==> config.mk <==
export PLATFORM = ihp-sg13g2
export DESIGN_NAME = uart_frame_rx_flat
export DESIGN_NICKNAME = d
export VERILOG_FILES = /design/src/rtl/uart_frame_rx_if.sv /design/src/rtl/uart_frame_rx.sv /design/src/flat_wrapper.sv
export SDC_FILE = /design/constraint.sdc
export NUM_CORES = 1
export LEC_CHECK = 0
export BUFFER_PORTS_ARGS = -buffer_cell sg13g2_buf_2
export CAP_MARGIN = 25
export CORE_AREA = 17 17 123 126
export DETAILED_ROUTE_END_ITERATION = 8
export DIE_AREA = 0 0 140 143
export PLACE_DENSITY = 0.83
export SLEW_MARGIN = 20
export SYNTH_ARGS = -nofsm -noshare
export SYNTH_HDL_FRONTEND = slang
export SYNTH_SLANG_ARGS = --single-unit
==> constraint.sdc <==
create_clock -name uart_sampling_clk -period 2.6 [get_ports uart_sampling_clk]
set_clock_uncertainty 0.1 [all_clocks]
set_input_delay 0.39 -clock uart_sampling_clk [delete_from_list [all_inputs] [get_ports uart_sampling_clk]]
set_output_delay 0.39 -clock uart_sampling_clk [all_outputs]
set_load 0.03 [all_outputs]
==> src/rtl/uart_frame_rx_if.sv <==
// Bus bundle between a UART byte source / packet consumer and uart_frame_rx.
// The master drives bytes and pkt_ready; the slave (the receiver) drives the packet and status.
interface uart_frame_rx_if #(
  parameter int N_PIX = 4
);
  logic                 data_rdy;
  logic [7:0]           uart_byte;
  logic                 pkt_ready;
  logic                 pkt_valid;
  logic                 train;
  logic [8*N_PIX-1:0]   image;
  logic [7:0]           label;
  logic                 resend;
  logic                 err_csum;
  logic                 err_frame;
  logic                 err_timeout;
  logic                 busy;

  modport master (
    output data_rdy, uart_byte, pkt_ready,
    input  pkt_valid, train, image, label, resend, err_csum, err_frame, err_timeout, busy
  );

  modport slave (
    input  data_rdy, uart_byte, pkt_ready,
    output pkt_valid, train, image, label, resend, err_csum, err_frame, err_timeout, busy
  );
endinterface

==> src/rtl/uart_frame_rx.sv <==
// Frame receiver: START 0xFF, mode, N_PIX image bytes, label, checksum, STOP 0xBB.
// Checksum failures trigger resend requests up to MAX_RESEND times before the frame is dropped.
module uart_frame_rx #(
  parameter int N_PIX      = 4,
  parameter int MAX_RESEND = 1,
  parameter int TIMEOUT    = 1024
) (
  input  logic            uart_sampling_clk,
  input  logic            rst,
  uart_frame_rx_if.slave  bus
);

  localparam int IMG_W = 8 * N_PIX;
  localparam int CNT_W = (N_PIX < 2) ? 1 : $clog2(N_PIX);
  localparam int RTY_W = (MAX_RESEND < 1) ? 1 : $clog2(MAX_RESEND + 1);
  localparam int TMO_W = $clog2(TIMEOUT);
  localparam logic [CNT_W-1:0] CNT_LAST = CNT_W'(N_PIX - 1);
  localparam logic [RTY_W-1:0] RTY_MAX  = RTY_W'(MAX_RESEND);
  localparam logic [TMO_W-1:0] TMO_LAST = TMO_W'(TIMEOUT - 1);

  typedef enum logic [2:0] {IDLE, MODE, DATA, LABEL, CSUM, STOP, HOLD} state_t;

  state_t             state, state_d;
  logic [CNT_W-1:0]   cnt, cnt_d;
  logic [7:0]         sum, sum_d;
  logic               csum_ok, csum_ok_d;
  logic [RTY_W-1:0]   retry, retry_d;
  logic [TMO_W-1:0]   idle_cnt, idle_cnt_d;
  logic [IMG_W-1:0]   image_q, image_d;
  logic [7:0]         label_q, label_d;
  logic               train_q, train_d;
  logic               pkt_valid_q, pkt_valid_d;
  logic               resend_q, resend_d;
  logic               err_csum_q, err_csum_d;
  logic               err_frame_q, err_frame_d;
  logic               err_timeout_q, err_timeout_d;
  logic               busy_q, busy_d;
  logic               timed;

  function automatic logic [7:0] csum_add(input logic [7:0] acc, input logic [7:0] b);
    return acc + b;
  endfunction

  always_ff @(posedge uart_sampling_clk) begin
    if (rst) begin
      state         <= IDLE;
      cnt           <= '0;
      sum           <= '0;
      csum_ok       <= 1'b0;
      retry         <= '0;
      idle_cnt      <= '0;
      image_q       <= '0;
      label_q       <= '0;
      train_q       <= 1'b0;
      pkt_valid_q   <= 1'b0;
      resend_q      <= 1'b0;
      err_csum_q    <= 1'b0;
      err_frame_q   <= 1'b0;
      err_timeout_q <= 1'b0;
      busy_q        <= 1'b0;
    end else begin
      state         <= state_d;
      cnt           <= cnt_d;
      sum           <= sum_d;
      csum_ok       <= csum_ok_d;
      retry         <= retry_d;
      idle_cnt      <= idle_cnt_d;
      image_q       <= image_d;
      label_q       <= label_d;
      train_q       <= train_d;
      pkt_valid_q   <= pkt_valid_d;
      resend_q      <= resend_d;
      err_csum_q    <= err_csum_d;
      err_frame_q   <= err_frame_d;
      err_timeout_q <= err_timeout_d;
      busy_q        <= busy_d;
    end
  end

  always_comb begin
    state_d       = state;
    cnt_d         = cnt;
    sum_d         = sum;
    csum_ok_d     = csum_ok;
    retry_d       = retry;
    image_d       = image_q;
    label_d       = label_q;
    train_d       = train_q;
    pkt_valid_d   = pkt_valid_q;
    resend_d      = 1'b0;
    err_csum_d    = 1'b0;
    err_frame_d   = 1'b0;
    err_timeout_d = 1'b0;
    timed         = (state inside {MODE, DATA, LABEL, CSUM, STOP});

    if (bus.data_rdy || !timed) idle_cnt_d = '0;
    else                        idle_cnt_d = idle_cnt + 1'b1;

    if (timed && !bus.data_rdy && idle_cnt == TMO_LAST) begin
      err_timeout_d = 1'b1;
      state_d       = IDLE;
      idle_cnt_d    = '0;
    end else begin
      case (state)
        IDLE: if (bus.data_rdy && bus.uart_byte == 8'hFF) begin
          state_d = MODE;
          cnt_d   = '0;
          sum_d   = '0;
        end
        MODE: if (bus.data_rdy) begin
          if (bus.uart_byte == 8'hF0) begin
            train_d = 1'b1;
            state_d = DATA;
          end else if (bus.uart_byte == 8'h0F) begin
            train_d = 1'b0;
            state_d = DATA;
          end else begin
            err_frame_d = 1'b1;
            state_d     = IDLE;
          end
        end
        DATA: if (bus.data_rdy) begin
          image_d = (image_q << 8) | IMG_W'(bus.uart_byte);
          sum_d   = csum_add(sum, bus.uart_byte);
          if (cnt == CNT_LAST) begin
            cnt_d   = '0;
            state_d = LABEL;
          end else begin
            cnt_d = cnt + 1'b1;
          end
        end
        LABEL: if (bus.data_rdy) begin
          label_d = bus.uart_byte;
          sum_d   = csum_add(sum, bus.uart_byte);
          state_d = CSUM;
        end
        CSUM: if (bus.data_rdy) begin
          csum_ok_d = (bus.uart_byte == sum);
          state_d   = STOP;
        end
        STOP: if (bus.data_rdy) begin
          state_d = IDLE;
          if (bus.uart_byte != 8'hBB) begin
            err_frame_d = 1'b1;
          end else if (csum_ok) begin
            pkt_valid_d = 1'b1;
            retry_d     = '0;
            state_d     = HOLD;
          end else if (retry < RTY_MAX) begin
            resend_d = 1'b1;
            retry_d  = retry + 1'b1;
          end else begin
            err_csum_d = 1'b1;
            retry_d    = '0;
          end
        end
        HOLD: if (pkt_valid_q && bus.pkt_ready) begin
          pkt_valid_d = 1'b0;
          state_d     = IDLE;
        end
        default: state_d = IDLE;
      endcase
    end

    busy_d = (state_d != IDLE);
  end

  assign bus.pkt_valid   = pkt_valid_q;
  assign bus.train       = train_q;
  assign bus.image       = image_q;
  assign bus.label       = label_q;
  assign bus.resend      = resend_q;
  assign bus.err_csum    = err_csum_q;
  assign bus.err_frame   = err_frame_q;
  assign bus.err_timeout = err_timeout_q;
  assign bus.busy        = busy_q;

endmodule

==> src/flat_wrapper.sv <==
// flat-port wrapper written by rule: the top's interface ports become plain ports
module uart_frame_rx_flat 
#(
  parameter int N_PIX      = 4,
  parameter int MAX_RESEND = 1,
  parameter int TIMEOUT    = 1024
)
  (uart_sampling_clk, rst, bus_data_rdy, bus_uart_byte, bus_pkt_ready, bus_pkt_valid, bus_train, bus_image, bus_label, bus_resend, bus_err_csum, bus_err_frame, bus_err_timeout, bus_busy);
  uart_frame_rx_if #(.N_PIX(N_PIX)) bus_i ();
  input  logic uart_sampling_clk;
  input  logic rst;
  input wire logic [$bits(bus_i.data_rdy)-1:0] bus_data_rdy;
  input wire logic [$bits(bus_i.uart_byte)-1:0] bus_uart_byte;
  input wire logic [$bits(bus_i.pkt_ready)-1:0] bus_pkt_ready;
  output wire logic [$bits(bus_i.pkt_valid)-1:0] bus_pkt_valid;
  output wire logic [$bits(bus_i.train)-1:0] bus_train;
  output wire logic [$bits(bus_i.image)-1:0] bus_image;
  output wire logic [$bits(bus_i.label)-1:0] bus_label;
  output wire logic [$bits(bus_i.resend)-1:0] bus_resend;
  output wire logic [$bits(bus_i.err_csum)-1:0] bus_err_csum;
  output wire logic [$bits(bus_i.err_frame)-1:0] bus_err_frame;
  output wire logic [$bits(bus_i.err_timeout)-1:0] bus_err_timeout;
  output wire logic [$bits(bus_i.busy)-1:0] bus_busy;
  assign bus_i.data_rdy = bus_data_rdy;
  assign bus_i.uart_byte = bus_uart_byte;
  assign bus_i.pkt_ready = bus_pkt_ready;
  assign bus_pkt_valid = bus_i.pkt_valid;
  assign bus_train = bus_i.train;
  assign bus_image = bus_i.image;
  assign bus_label = bus_i.label;
  assign bus_resend = bus_i.resend;
  assign bus_err_csum = bus_i.err_csum;
  assign bus_err_frame = bus_i.err_frame;
  assign bus_err_timeout = bus_i.err_timeout;
  assign bus_busy = bus_i.busy;
  uart_frame_rx #(.N_PIX(N_PIX), .MAX_RESEND(MAX_RESEND), .TIMEOUT(TIMEOUT)) u_core (.uart_sampling_clk(uart_sampling_clk), .rst(rst), .bus(bus_i));
endmodule
==> results of run 1 <==
==> kinds of logic (layout without fill, tap and decap cells) <==
group | Yosys count | count (layout) | share of synthesized area
AND/OR/NAND/NOR | 208 | 208 | 0.2597
AO/OA/AOI/OAI | 88 | 88 | 0.1247
flip-flops | 72 | 72 | 0.5247
buffers and inverters | 34 | 121 | 0.04346
XOR/XNOR | 19 | 19 | 0.04103
multiplexers | 2 | 2 | 0.005398
other | 1 | 72 | 0.001080
==> worst min-delay path by stage <==
stage,start,endpoint,slack (ns),cells past startpoint
global route,rst,u_core.sum[4]$_SDFFE_PP0P_,0.09,2
detailed placement,u_core.retry$_SDFFE_PP0P_,u_core.bus.resend$_SDFF_PP0_,0.19,1
finish,rst,u_core.sum[4]$_SDFFE_PP0P_,0.12,2
CTS,rst,u_core.sum[4]$_SDFFE_PP0P_,0.11,2
floorplan,u_core.retry$_SDFFE_PP0P_,u_core.bus.resend$_SDFF_PP0_,0.17,1
global placement,u_core.retry$_SDFFE_PP0P_,u_core.bus.resend$_SDFF_PP0_,0.18,1
==> synthesized netlist by cell type, types with 3 or more instances <==
| cell | instances | area share |
|---|---|---|
| nand4_1 | 6 | 0.0097 |
| inv_1 | 9 | 0.0073 |
| nand3_1 | 12 | 0.016 |
| or4_1 | 3 | 0.0065 |
| o21ai_1 | 19 | 0.026 |
| nor2_1 | 29 | 0.031 |
| nand2b_1 | 9 | 0.012 |
| a22oi_1 | 5 | 0.0081 |
| buf_8 | 3 | 0.011 |
| a21oi_1 | 57 | 0.077 |
| nand2_1 | 98 | 0.11 |
| nor2b_1 | 6 | 0.0081 |
| buf_1 | 17 | 0.018 |
| and4_1 | 3 | 0.0065 |
| buf_2 | 3 | 0.0040 |
| nor4_1 | 5 | 0.0081 |
| and2_1 | 9 | 0.012 |
| dfrbpq_1 | 72 | 0.52 |
| xnor2_1 | 11 | 0.024 |
| nor3_1 | 10 | 0.013 |
| or2_1 | 6 | 0.0081 |
| a21o_1 | 4 | 0.0076 |
| nand3b_1 | 4 | 0.0076 |
| xor2_1 | 8 | 0.017 |
==> routing by layer <==
layer   vias up  global-route usage
Metal1     1724                   -
Metal4        4                   0
Metal3      105              0.1213
Metal5        -                   0
Metal2     1478              0.2473
==> through the flow <==
stage | util | hold WS, ns | setup slack, ns | instances
CTS | 0.7307 | 0.1085 | 0.9654 | 582
global route | 0.7307 | 0.09002 | 0.8054 | 582
floorplan | - | 0.1684 | 1.033 | 495
global placement | 0.6917 | 0.1809 | 0.8419 | 557
detailed placement | 0.6917 | 0.1901 | 0.7427 | 557
finish | 0.7307 | 0.1151 | 0.9720 | 582
==> critical path, cell delays in order, from the launching register on <==
cell and delay [ns]:
dfrbpq_1 0.23, nor3_1 0.44, nor2b_1 0.14, nand2_1 0.08, o21ai_1 0.11, inv_2 0.08, nand2_2 0.10, buf_1 0.14
nor2_1 0.08
==> power by group through the flow <==
stage / sequential (mW) / clock (mW) / combinational, mW
6_report: 1.50 / 0.774 / 0.0604
2_1_floorplan: 1.51 / 0 / 0.0436
4_1_cts: 1.50 / 0.788 / 0.0575
5_1_grt: 1.50 / 0.840 / 0.0675
3_3_place_gp: 1.51 / 0 / 0.0556
3_5_place_dp: 1.51 / 0 / 0.0571
==> flip-flops by register name (all words and copies together) (netlist names), 2 cells and up <==
name	count
u_core.bus.image	32
u_core.bus.label	8
u_core.cnt	2
u_core.idle_cnt	10
u_core.state	3
u_core.sum	8
==> layout make-up <==
cell class	count	share of cell area
sequential	72	0.4319
multi-input combinational	317	0.3546
timing repair buffer	86	0.08931
tie	72	0.06399
clock buffer	17	0.04799
inverter	10	0.006887
clock inverter	8	0.005332
==> summary.txt, run 1 <==
Pwr
  • Int Pwr: 1.986 mW
  • Sw Ratio: 0.1481
  • Combinational group share of total power: 0.026
  • Overall Power: around 2.3 mW
  • Clk pwr share: 0.332
  • PD cells: between 200 and 300 nW/um2
  • NetSw: 0.3452 mW
  • Reg power frac: 0.642
  • Peak VDD IR: 5984 uV
  • Pleak: 226.4 nW

Layout
  • Final layout net count: 588
  • Inserted Diodes: 0
  • FF/Latch Area: between 3000 and 4000 um2
  • Share of layout cells above drive strength 1: 0.1392
  • Fill count: between 500 and 600
  • Design area: 8167 um2
  • Most frequent cells in the layout: nand2_1 (98), dfrbpq_1 (72), tiehi (72)
  • Most common cell after layout, fill and taps aside: nand2_1
  • Multi-input logic area: 2896 um2
  • Area growth syn-to-layout: 21.48%

Logic synthesis
  • Synth Instances: 424
  • Synthesis warning total: 1
  • Mapped Area: 6722 um2
  • Mean Syn Cell Area: between 15 and 20 um2
  • Register area share after synthesis: 0.5247
  • Prevailing post-synth register cell: dfrbpq_1
  • Cell variety after synth: 34
  • Yosys reg bits: between 70 and 80

Timing
  • Measured slew at the worst slew-check pin: 0.5080 ns
  • Final hold vios: 0
  • RSZ-0062 raised after global routing: false
  • # setup viols final: 0
  • Max-fanout violation count: 1
  • Slew Viols, Final: 0
  • Final Cycle Share: 0.6262
  • Period minus WS final: 1.628 ns
  • Max Fclk: 614.2 MHz
  • Rel. slew slack: 0.7974
  • Setup TNS: 0 ns

Outcome
  • Failing checks: max-fanout violations
  • Outcome: finished with violations

Clocking
  • Clock Latency Late Sink: 0.33 ns
  • Root buffer selected by CTS: buf_4
  • Worst-path clk slew: 0.03 ns
  • Post-CTS setup buffers: 0
  • CTS max path bufs: 2
  • H-tree depth: 4
  • CTS Hold Bufs: 0
  • CTS tree: built
  • CTS Sinks: between 70 and 80
  • Total CTS buffers: 17
  • Post_cts resized: 0

Placement
  • Area after DPL: roughly 7700 um2
  • Hpwl dp: 9639 um
  • Buffers added on ports: 58
  • GPL Wtd Cong: roughly 0.47

Critical path
  • Reg2reg end: u_core.idle_cnt[5]$_SDFF_PP0_
  • Critical Path RT: 2.71 ns
  • Crit path from: u_core.state[2]$_SDFF_PP0_
  • Reg2Reg Setup Slack: 0.97 ns
  • Worst setup endpoint: u_core.idle_cnt[5]$_SDFF_PP0_
  • Arrival time of the worst setup path: between 1.5 and 2 ns
  • Worst reg2reg startpoint: u_core.state[2]$_SDFF_PP0_
  • Crit-path max FO: 8
  • Critical Path Sink Type: register
  • Setup CP Type: register to register
  • R2R cell count: 8
  • Startpoint types: register

Drt
  • Remaining DRCs: 0
  • Via count: around 3300
  • DR pass1 iterations: 4
  • Top Layer Used: Metal5
  • Routed Antenna Nets: 0
  • DR WL Metal3: 5023 um
  • DR WL/cell: 21.43 um
  • DR vias/cell: 5.689
  • Wire length on Metal2: 6839 um
  • 1st-iter DRT viols: 271
  • DR WL Metal4: 584 um
  • Final wirelength: 12470 um

Floorplanning
  • Die W: between 100 and 150 um
  • Die height: between 100 and 150 um
  • Cell Rows: 28
  • Tapcells: 0
  • Full die area: 20020 um2
  • IO Pins: between 50 and 60
  • Core Footprint: approximately 11000 um2
  • Initial Util: 0.6015

Run
  • Max-cap viol count: 0

Worst hold path
  • Worst hold path type: input port to register

Global route
  • GR Overflow Total: 0
  • Vias in the first global route: around 3200
  • First-pass GRT wire length: 19820 um
  • Initial antenna violation count: 0
  • Largest net degree at the start of global routing: 17
  • Total Routing Usage GR: 0.08784
No activity file was read; power rests on OpenSTA's default activity.
==> inputs of run 2 (changes only) <==
Settings changed: CORE_AREA 17 17 123 126 to 17 17 132 135, DIE_AREA 0 0 140 143 to 0 0 149 152, PLACE_DENSITY 0.83 to 0.74.
Clock period 2.6 ns to 1.32 ns, I/O delays scaled along.
==> summary.txt, run 2 (same netlist as run 1, synthesis figures left out) <==
Worst hold path
  • Worst hold path type: input port to register
  • Worst hold stages: 4

Timing
  • Max Fclk: about 750 MHz
  • Final setup margin: -0.01691 ns
  • Period minus WS final: 1.337 ns
  • Setup TNS: -0.01691 ns
  • Slew Viols, Final: 0
  • Rel. slew slack: 0.9233
  • RSZ-0062 raised after global routing: true
  • # setup viols final: 1
  • Final hold vios: 0
  • Max-fanout violation count: 1
  • Final Cycle Share: 1.013
  • Measured slew at the worst slew-check pin: 0.1924 ns

Critical path
  • Setup CP Type: register to register
  • Crit. path cell count: 8
  • Crit-path max FO: 3
  • Crit path cell chain: and2_1 > a221oi_1 > o21ai_1 > buf_1 > a21o_1 > nand2_1 > or4_1 > a21oi_1
  • Critical Path Sink Type: register
  • Critical Path RT: 1.42 ns
  • Max stage delay on crit path: 0.20 ns
  • Startpoint types: register
  • Critical-path top delay cell: or4_1
  • CP top delay family: compound AO/OA/AOI/OAI gates
  • Arrival time of the worst setup path: 1.44 ns
  • Crit path buf inv count: 1
  • R2R cell count: 8

Global route
  • Total Routing Usage GR: 0.08088
  • Vias in the first global route: 3509
  • First-pass GRT wire length: 21230 um
  • Initial antenna violation count: 0
  • GR Overflow Total: 0
  • Largest net degree at the start of global routing: 17

Placement
  • GPL Wtd Cong: 0.4645
  • Placed cell count: 615
  • Hpwl dp: 10240 um
  • Buffers added on ports: 58
  • Dpl ws: -0.1244 ns

Floorplanning
  • Cell Rows: 30
  • Tapcells: 0
  • Initial Util: 0.5167
  • Die W: 149 um
  • Full die area: 22650 um2
  • Core Footprint: 13010 um2
  • IO Pins: 59
  • Die height: around 150 um

Layout
  • Final Core Density: 0.6883
  • Most common cell after layout, fill and taps aside: nand2_1
  • Area growth syn-to-layout: 33.20%
  • Fin cells: 654
  • Inserted Diodes: 0
  • Share of layout cells above drive strength 1: 0.1850
  • Max reg flops: 32
  • Most frequent cells in the layout: nand2_1 (97), buf_1 (75), tiehi (72)
  • Final layout net count: 660

Drt
  • Via count: 3500
  • Final wirelength: 13300 um
  • Routed Antenna Nets: 0
  • DR pass1 iterations: 4
  • DR WL/cell: 20.33 um
  • Remaining DRCs: 0
  • DR vias/cell: 5.352
  • 1st-iter DRT viols: 260

Clocking
  • Clock Latency Late Sink: 0.33 ns
  • Total CTS buffers: 17
  • Worst-path clk slew: roughly 0.03 ns
  • CTS tree: built
  • CTS max path bufs: 2
  • Root buffer selected by CTS: buf_4
  • H-tree depth: 4
  • CTS Sinks: 72

Pwr
  • Overall Power: 4.618 mW
  • Pleak: about 300 nW
  • Peak VDD IR: 14070 uV
  • PD cells: about 520 nW/um2

Outcome
  • Outcome: finished with violations
  • Failing checks: max-fanout violations, negative setup slack

Run
  • Max-cap viol count: 0
run 2: area by class of cell:
class | count | area, um2
Tie cell | 72 | 522.5
Inverter | 10 | 56.25
Fill cell | 643 | 4055
Timing Repair Buffer | 158 | 1442
Multi-Input combinational cell | 317 | 2965
Sequential cell | 72 | 3533
Clock buffer | 17 | 391.9
Clock inverter | 8 | 43.55
run 2: power by group:
| group | switching, mW | internal [mW] |
|---|---|---|
| clock | 0.593 | 0.929 |
| sequential | 0.0000614 | 2.95 |
| combinational | 0.0954 | 0.0502 |
run 2: worst register-to-register path: cells and delay by family (launching register included):
kind	cells	stage delay (ns)
AOI/OAI and AO/OA	4	0.46
buffers and inverters	1	0.11
DFF	1	0.19
and+or+nand+nor	3	0.36
run 2: repair_timing:
| action | CTS | global route |
|---|---|---|
| setup buffers | 6 | 7 |
| hold buffers | 3 | 0 |
| endpoints found under the setup margin | 11 | 29 |
| resized for setup | 2 | 22 |
| pin swaps | 6 | 27 |
| hold endpoints to repair | 3 | 0 |
run 2: final timing paths:
path	from	endpoint	slack, ns
min reg2reg	u_core.retry$_SDFFE_PP0P_	u_core.bus.resend$_SDFF_PP0_	0.19
min	bus_pkt_ready	u_core.bus.pkt_valid$_SDFFE_PP0P_	0.07
max reg2reg	u_core.sum[0]$_SDFFE_PP0P_	u_core.sum[5]$_SDFFE_PP0P_	-0.02
max	u_core.sum[0]$_SDFFE_PP0P_	u_core.sum[5]$_SDFFE_PP0P_	-0.02
run 2: routing by layer:
metal | track usage | wire, um
Metal4 | 0.0005874 | 533
Metal3 | 0.1236 | 5554
Metal5 | 0 | 5
Metal2 | 0.2072 | 7205
run 2: stage by stage:
stage               hold WS [ns]  cell area [um2]
floorplan                 0.1684             7314
global placement          0.1810             8270
detailed placement        0.1801             8270
CTS                      0.04758             8802
global route             0.04158             8954
finish                   0.06625             8954
==> inputs of run 3 (changes only) <==
--- a/config.mk
+++ b/config.mk
@@ -11,4 +11,5 @@
 export DETAILED_ROUTE_END_ITERATION = 8
 export DIE_AREA = 0 0 149 152
+export HOLD_SLACK_MARGIN = 0.05
 export PLACE_DENSITY = 0.74
 export SLEW_MARGIN = 20
--- a/constraint.sdc
+++ b/constraint.sdc
@@ -3,3 +3,3 @@
 set_input_delay 0.198 -clock uart_sampling_clk [delete_from_list [all_inputs] [get_ports uart_sampling_clk]]
 set_output_delay 0.198 -clock uart_sampling_clk [all_outputs]
-set_load 0.03 [all_outputs]
+set_load 0.01 [all_outputs]
==> summary.txt, run 3 (same netlist as run 1, synthesis figures left out) <==
Outcome
  • Outcome: finished with violations
  • Failing checks: max-fanout violations, negative setup slack

Critical path
  • CP top delay family: compound AO/OA/AOI/OAI gates
  • Setup CP Type: register to register
  • R2R cell count: 8
  • Worst setup endpoint: u_core.sum[5]$_SDFFE_PP0P_
  • Worst reg2reg startpoint: u_core.sum[0]$_SDFFE_PP0P_
  • Critical Path RT: 1.42 ns
  • Arrival time of the worst setup path: 1.44 ns
  • Max stage delay on crit path: 0.20 ns
  • Crit. path cell count: 8
  • Startpoint types: register
  • Crit path cell chain: and2_1 > a221oi_1 > o21ai_1 > buf_1 > a21o_1 > nand2_1 > or4_1 > a21oi_1
  • Crit-path max FO: 3
  • Crit path from: u_core.sum[0]$_SDFFE_PP0P_
  • Crit path buf inv count: 1
  • Reg2Reg Setup Slack: -0.02 ns
  • Critical Path Sink Type: register
  • Reg2reg end: u_core.sum[5]$_SDFFE_PP0P_
  • Critical-path top delay cell: or4_1

Clocking
  • Clock Latency Late Sink: approximately 0.33 ns
  • CTS tree: built
  • CTS max path bufs: 2
  • H-tree depth: 4
  • Worst-path clk slew: roughly 0.03 ns
  • Root buffer selected by CTS: buf_4
  • CTS Sinks: about 70
  • Total CTS buffers: 17

Floorplanning
  • Initial Util: 0.5167
  • Die height: 152 um
  • IO Pins: 59
  • Tapcells: 0
  • Core Footprint: 13010 um2
  • Cell Rows: 30
  • Full die area: 22650 um2
  • Die W: 149 um

Layout
  • Most frequent cells in the layout: nand2_1 (97), buf_1 (75), tiehi (72)
  • Area growth syn-to-layout: 33.68%
  • Final layout net count: 662
  • Design area: 8987 um2
  • Fill count: 641
  • Max reg flops: 32
  • Multi-input logic area: 2965 um2
  • Share of layout cells above drive strength 1: 0.1845
  • Most common cell after layout, fill and taps aside: nand2_1
  • Final Core Density: 0.6908
  • Inserted Diodes: 0
  • FF/Latch Area: 3533 um2

Timing
  • Slew Viols, Final: 0
  • Rel. slew slack: 0.9220
  • Period minus WS final: 1.339 ns
  • # setup viols final: 1
  • Final setup margin: -0.01945 ns
  • Max Fclk: 746.6 MHz
  • RSZ-0062 raised after global routing: true
  • Final hold vios: 0
  • Final Cycle Share: 1.015
  • Measured slew at the worst slew-check pin: about 0.2 ns
  • Max-fanout violation count: 1

Drt
  • DR pass1 iterations: 4
  • Via count: 3501
  • Routed Antenna Nets: 0
  • Remaining DRCs: 0
  • DR vias/cell: 5.337
  • 1st-iter DRT viols: 256
  • Final wirelength: 13330 um
  • DR WL/cell: 20.32 um

Pwr
  • Reg power frac: 0.638
  • NetSw: between 0.6 and 0.7 mW
  • Sw Ratio: 0.1494
  • Clk pwr share: 0.330
  • Pleak: about 300 nW
  • PD cells: around 510 nW/um2
  • Peak VDD IR: 14090 uV
  • Int Pwr: between 3 and 4 mW
  • Combinational group share of total power: 0.032

Global route
  • Largest net degree at the start of global routing: 17
  • Initial antenna violation count: 0
  • GR Overflow Total: 0
  • First-pass GRT wire length: 21250 um
  • Vias in the first global route: 3512
  • Total Routing Usage GR: 0.08097

Placement
  • Area after DPL: 8270 um2
  • GPL Wtd Cong: 0.4645
  • Hpwl dp: 10240 um
  • Buffers added on ports: 58

Worst hold path
  • Worst hold path type: input port to register

Run
  • Max-cap viol count: 0
==> run 3: changes by cell type in the layout (fill, tap and decap cells not counted) <==
cell           delta
dlygate4sd3_1     +2
==> run 3: worst min-delay path, stage by stage <==
cell	delay, ns
buf_2	0.07
buf_1	0.09
nand2_1	0.04
a21oi_1	0.05
==> run 3: layout make-up <==
class | instances | area share
Sequential cell | 72 | 0.3931
Multi-Input combinational cell | 317 | 0.3299
Timing Repair Buffer | 160 | 0.1641
Tie cell | 72 | 0.05815
Clock buffer | 17 | 0.04361
Inverter | 10 | 0.006259
Clock inverter | 8 | 0.004846
==> run 3: worst min path at each step <==
stage | startpoint | endpoint | slack, ns | cells past startpoint
3_3_place_gp | u_core.retry$_SDFFE_PP0P_ | u_core.bus.resend$_SDFF_PP0_ | 0.18 | 1
4_1_cts | bus_uart_byte[1] | u_core.bus.label[1]$_SDFFE_PP0P_ | 0.05 | 4
6_report | bus_uart_byte[1] | u_core.bus.label[1]$_SDFFE_PP0P_ | 0.07 | 4
3_5_place_dp | u_core.retry$_SDFFE_PP0P_ | u_core.bus.resend$_SDFF_PP0_ | 0.18 | 1
5_1_grt | bus_uart_byte[1] | u_core.bus.label[1]$_SDFFE_PP0P_ | 0.06 | 4
2_1_floorplan | u_core.retry$_SDFFE_PP0P_ | u_core.bus.resend$_SDFF_PP0_ | 0.17 | 1
==> run 3: power by group through the flow <==
stage | Sequential [mW] | Clock (mW) | Combinational (mW)
after floorplan | 2.98 | 0 | 0.0958
after global placement | 2.98 | 0 | 0.130
after detailed placement | 2.98 | 0 | 0.133
after CTS | 2.95 | 1.56 | 0.141
after global routing | 2.95 | 1.66 | 0.167
final | 2.95 | 1.52 | 0.150
==> run 3: stage by stage <==
step / setup WS, ns / hold slack, ns / std cells / setup TNS (ns) / total power [mW]
5_1_grt: -0.1200 / 0.06201 / 656 / -1.222 / 4.774
2_1_floorplan: -0.02181 / 0.1684 / 495 / -0.02181 / 3.076
3_5_place_dp: -0.1244 / 0.1801 / 615 / -0.8273 / 3.113
4_1_cts: -0.01510 / 0.05171 / 650 / -0.01510 / 4.651
3_3_place_gp: -0.04591 / 0.1810 / 615 / -0.4321 / 3.110
6_report: -0.01945 / 0.06683 / 656 / -0.01945 / 4.624
==> run 3: per-layer routing <==
layer,wire (um),GRT usage,up-vias
Metal5,0,0,-
Metal4,494,0.0005874,0
Metal3,5573,0.1236,90
Metal2,7263,0.2076,1541
Metal1,-,-,1870
==> run 3: what timing repair did <==
item / in CTS / in global routing
setup buffers: 6 / 7
hold endpoints to repair: 3 / 1
pin swaps: 6 / 27
gates resized for setup: 2 / 22
hold buffers: 4 / 1
gates cloned: 0 / 0
setup endpoints to repair: 11 / 29
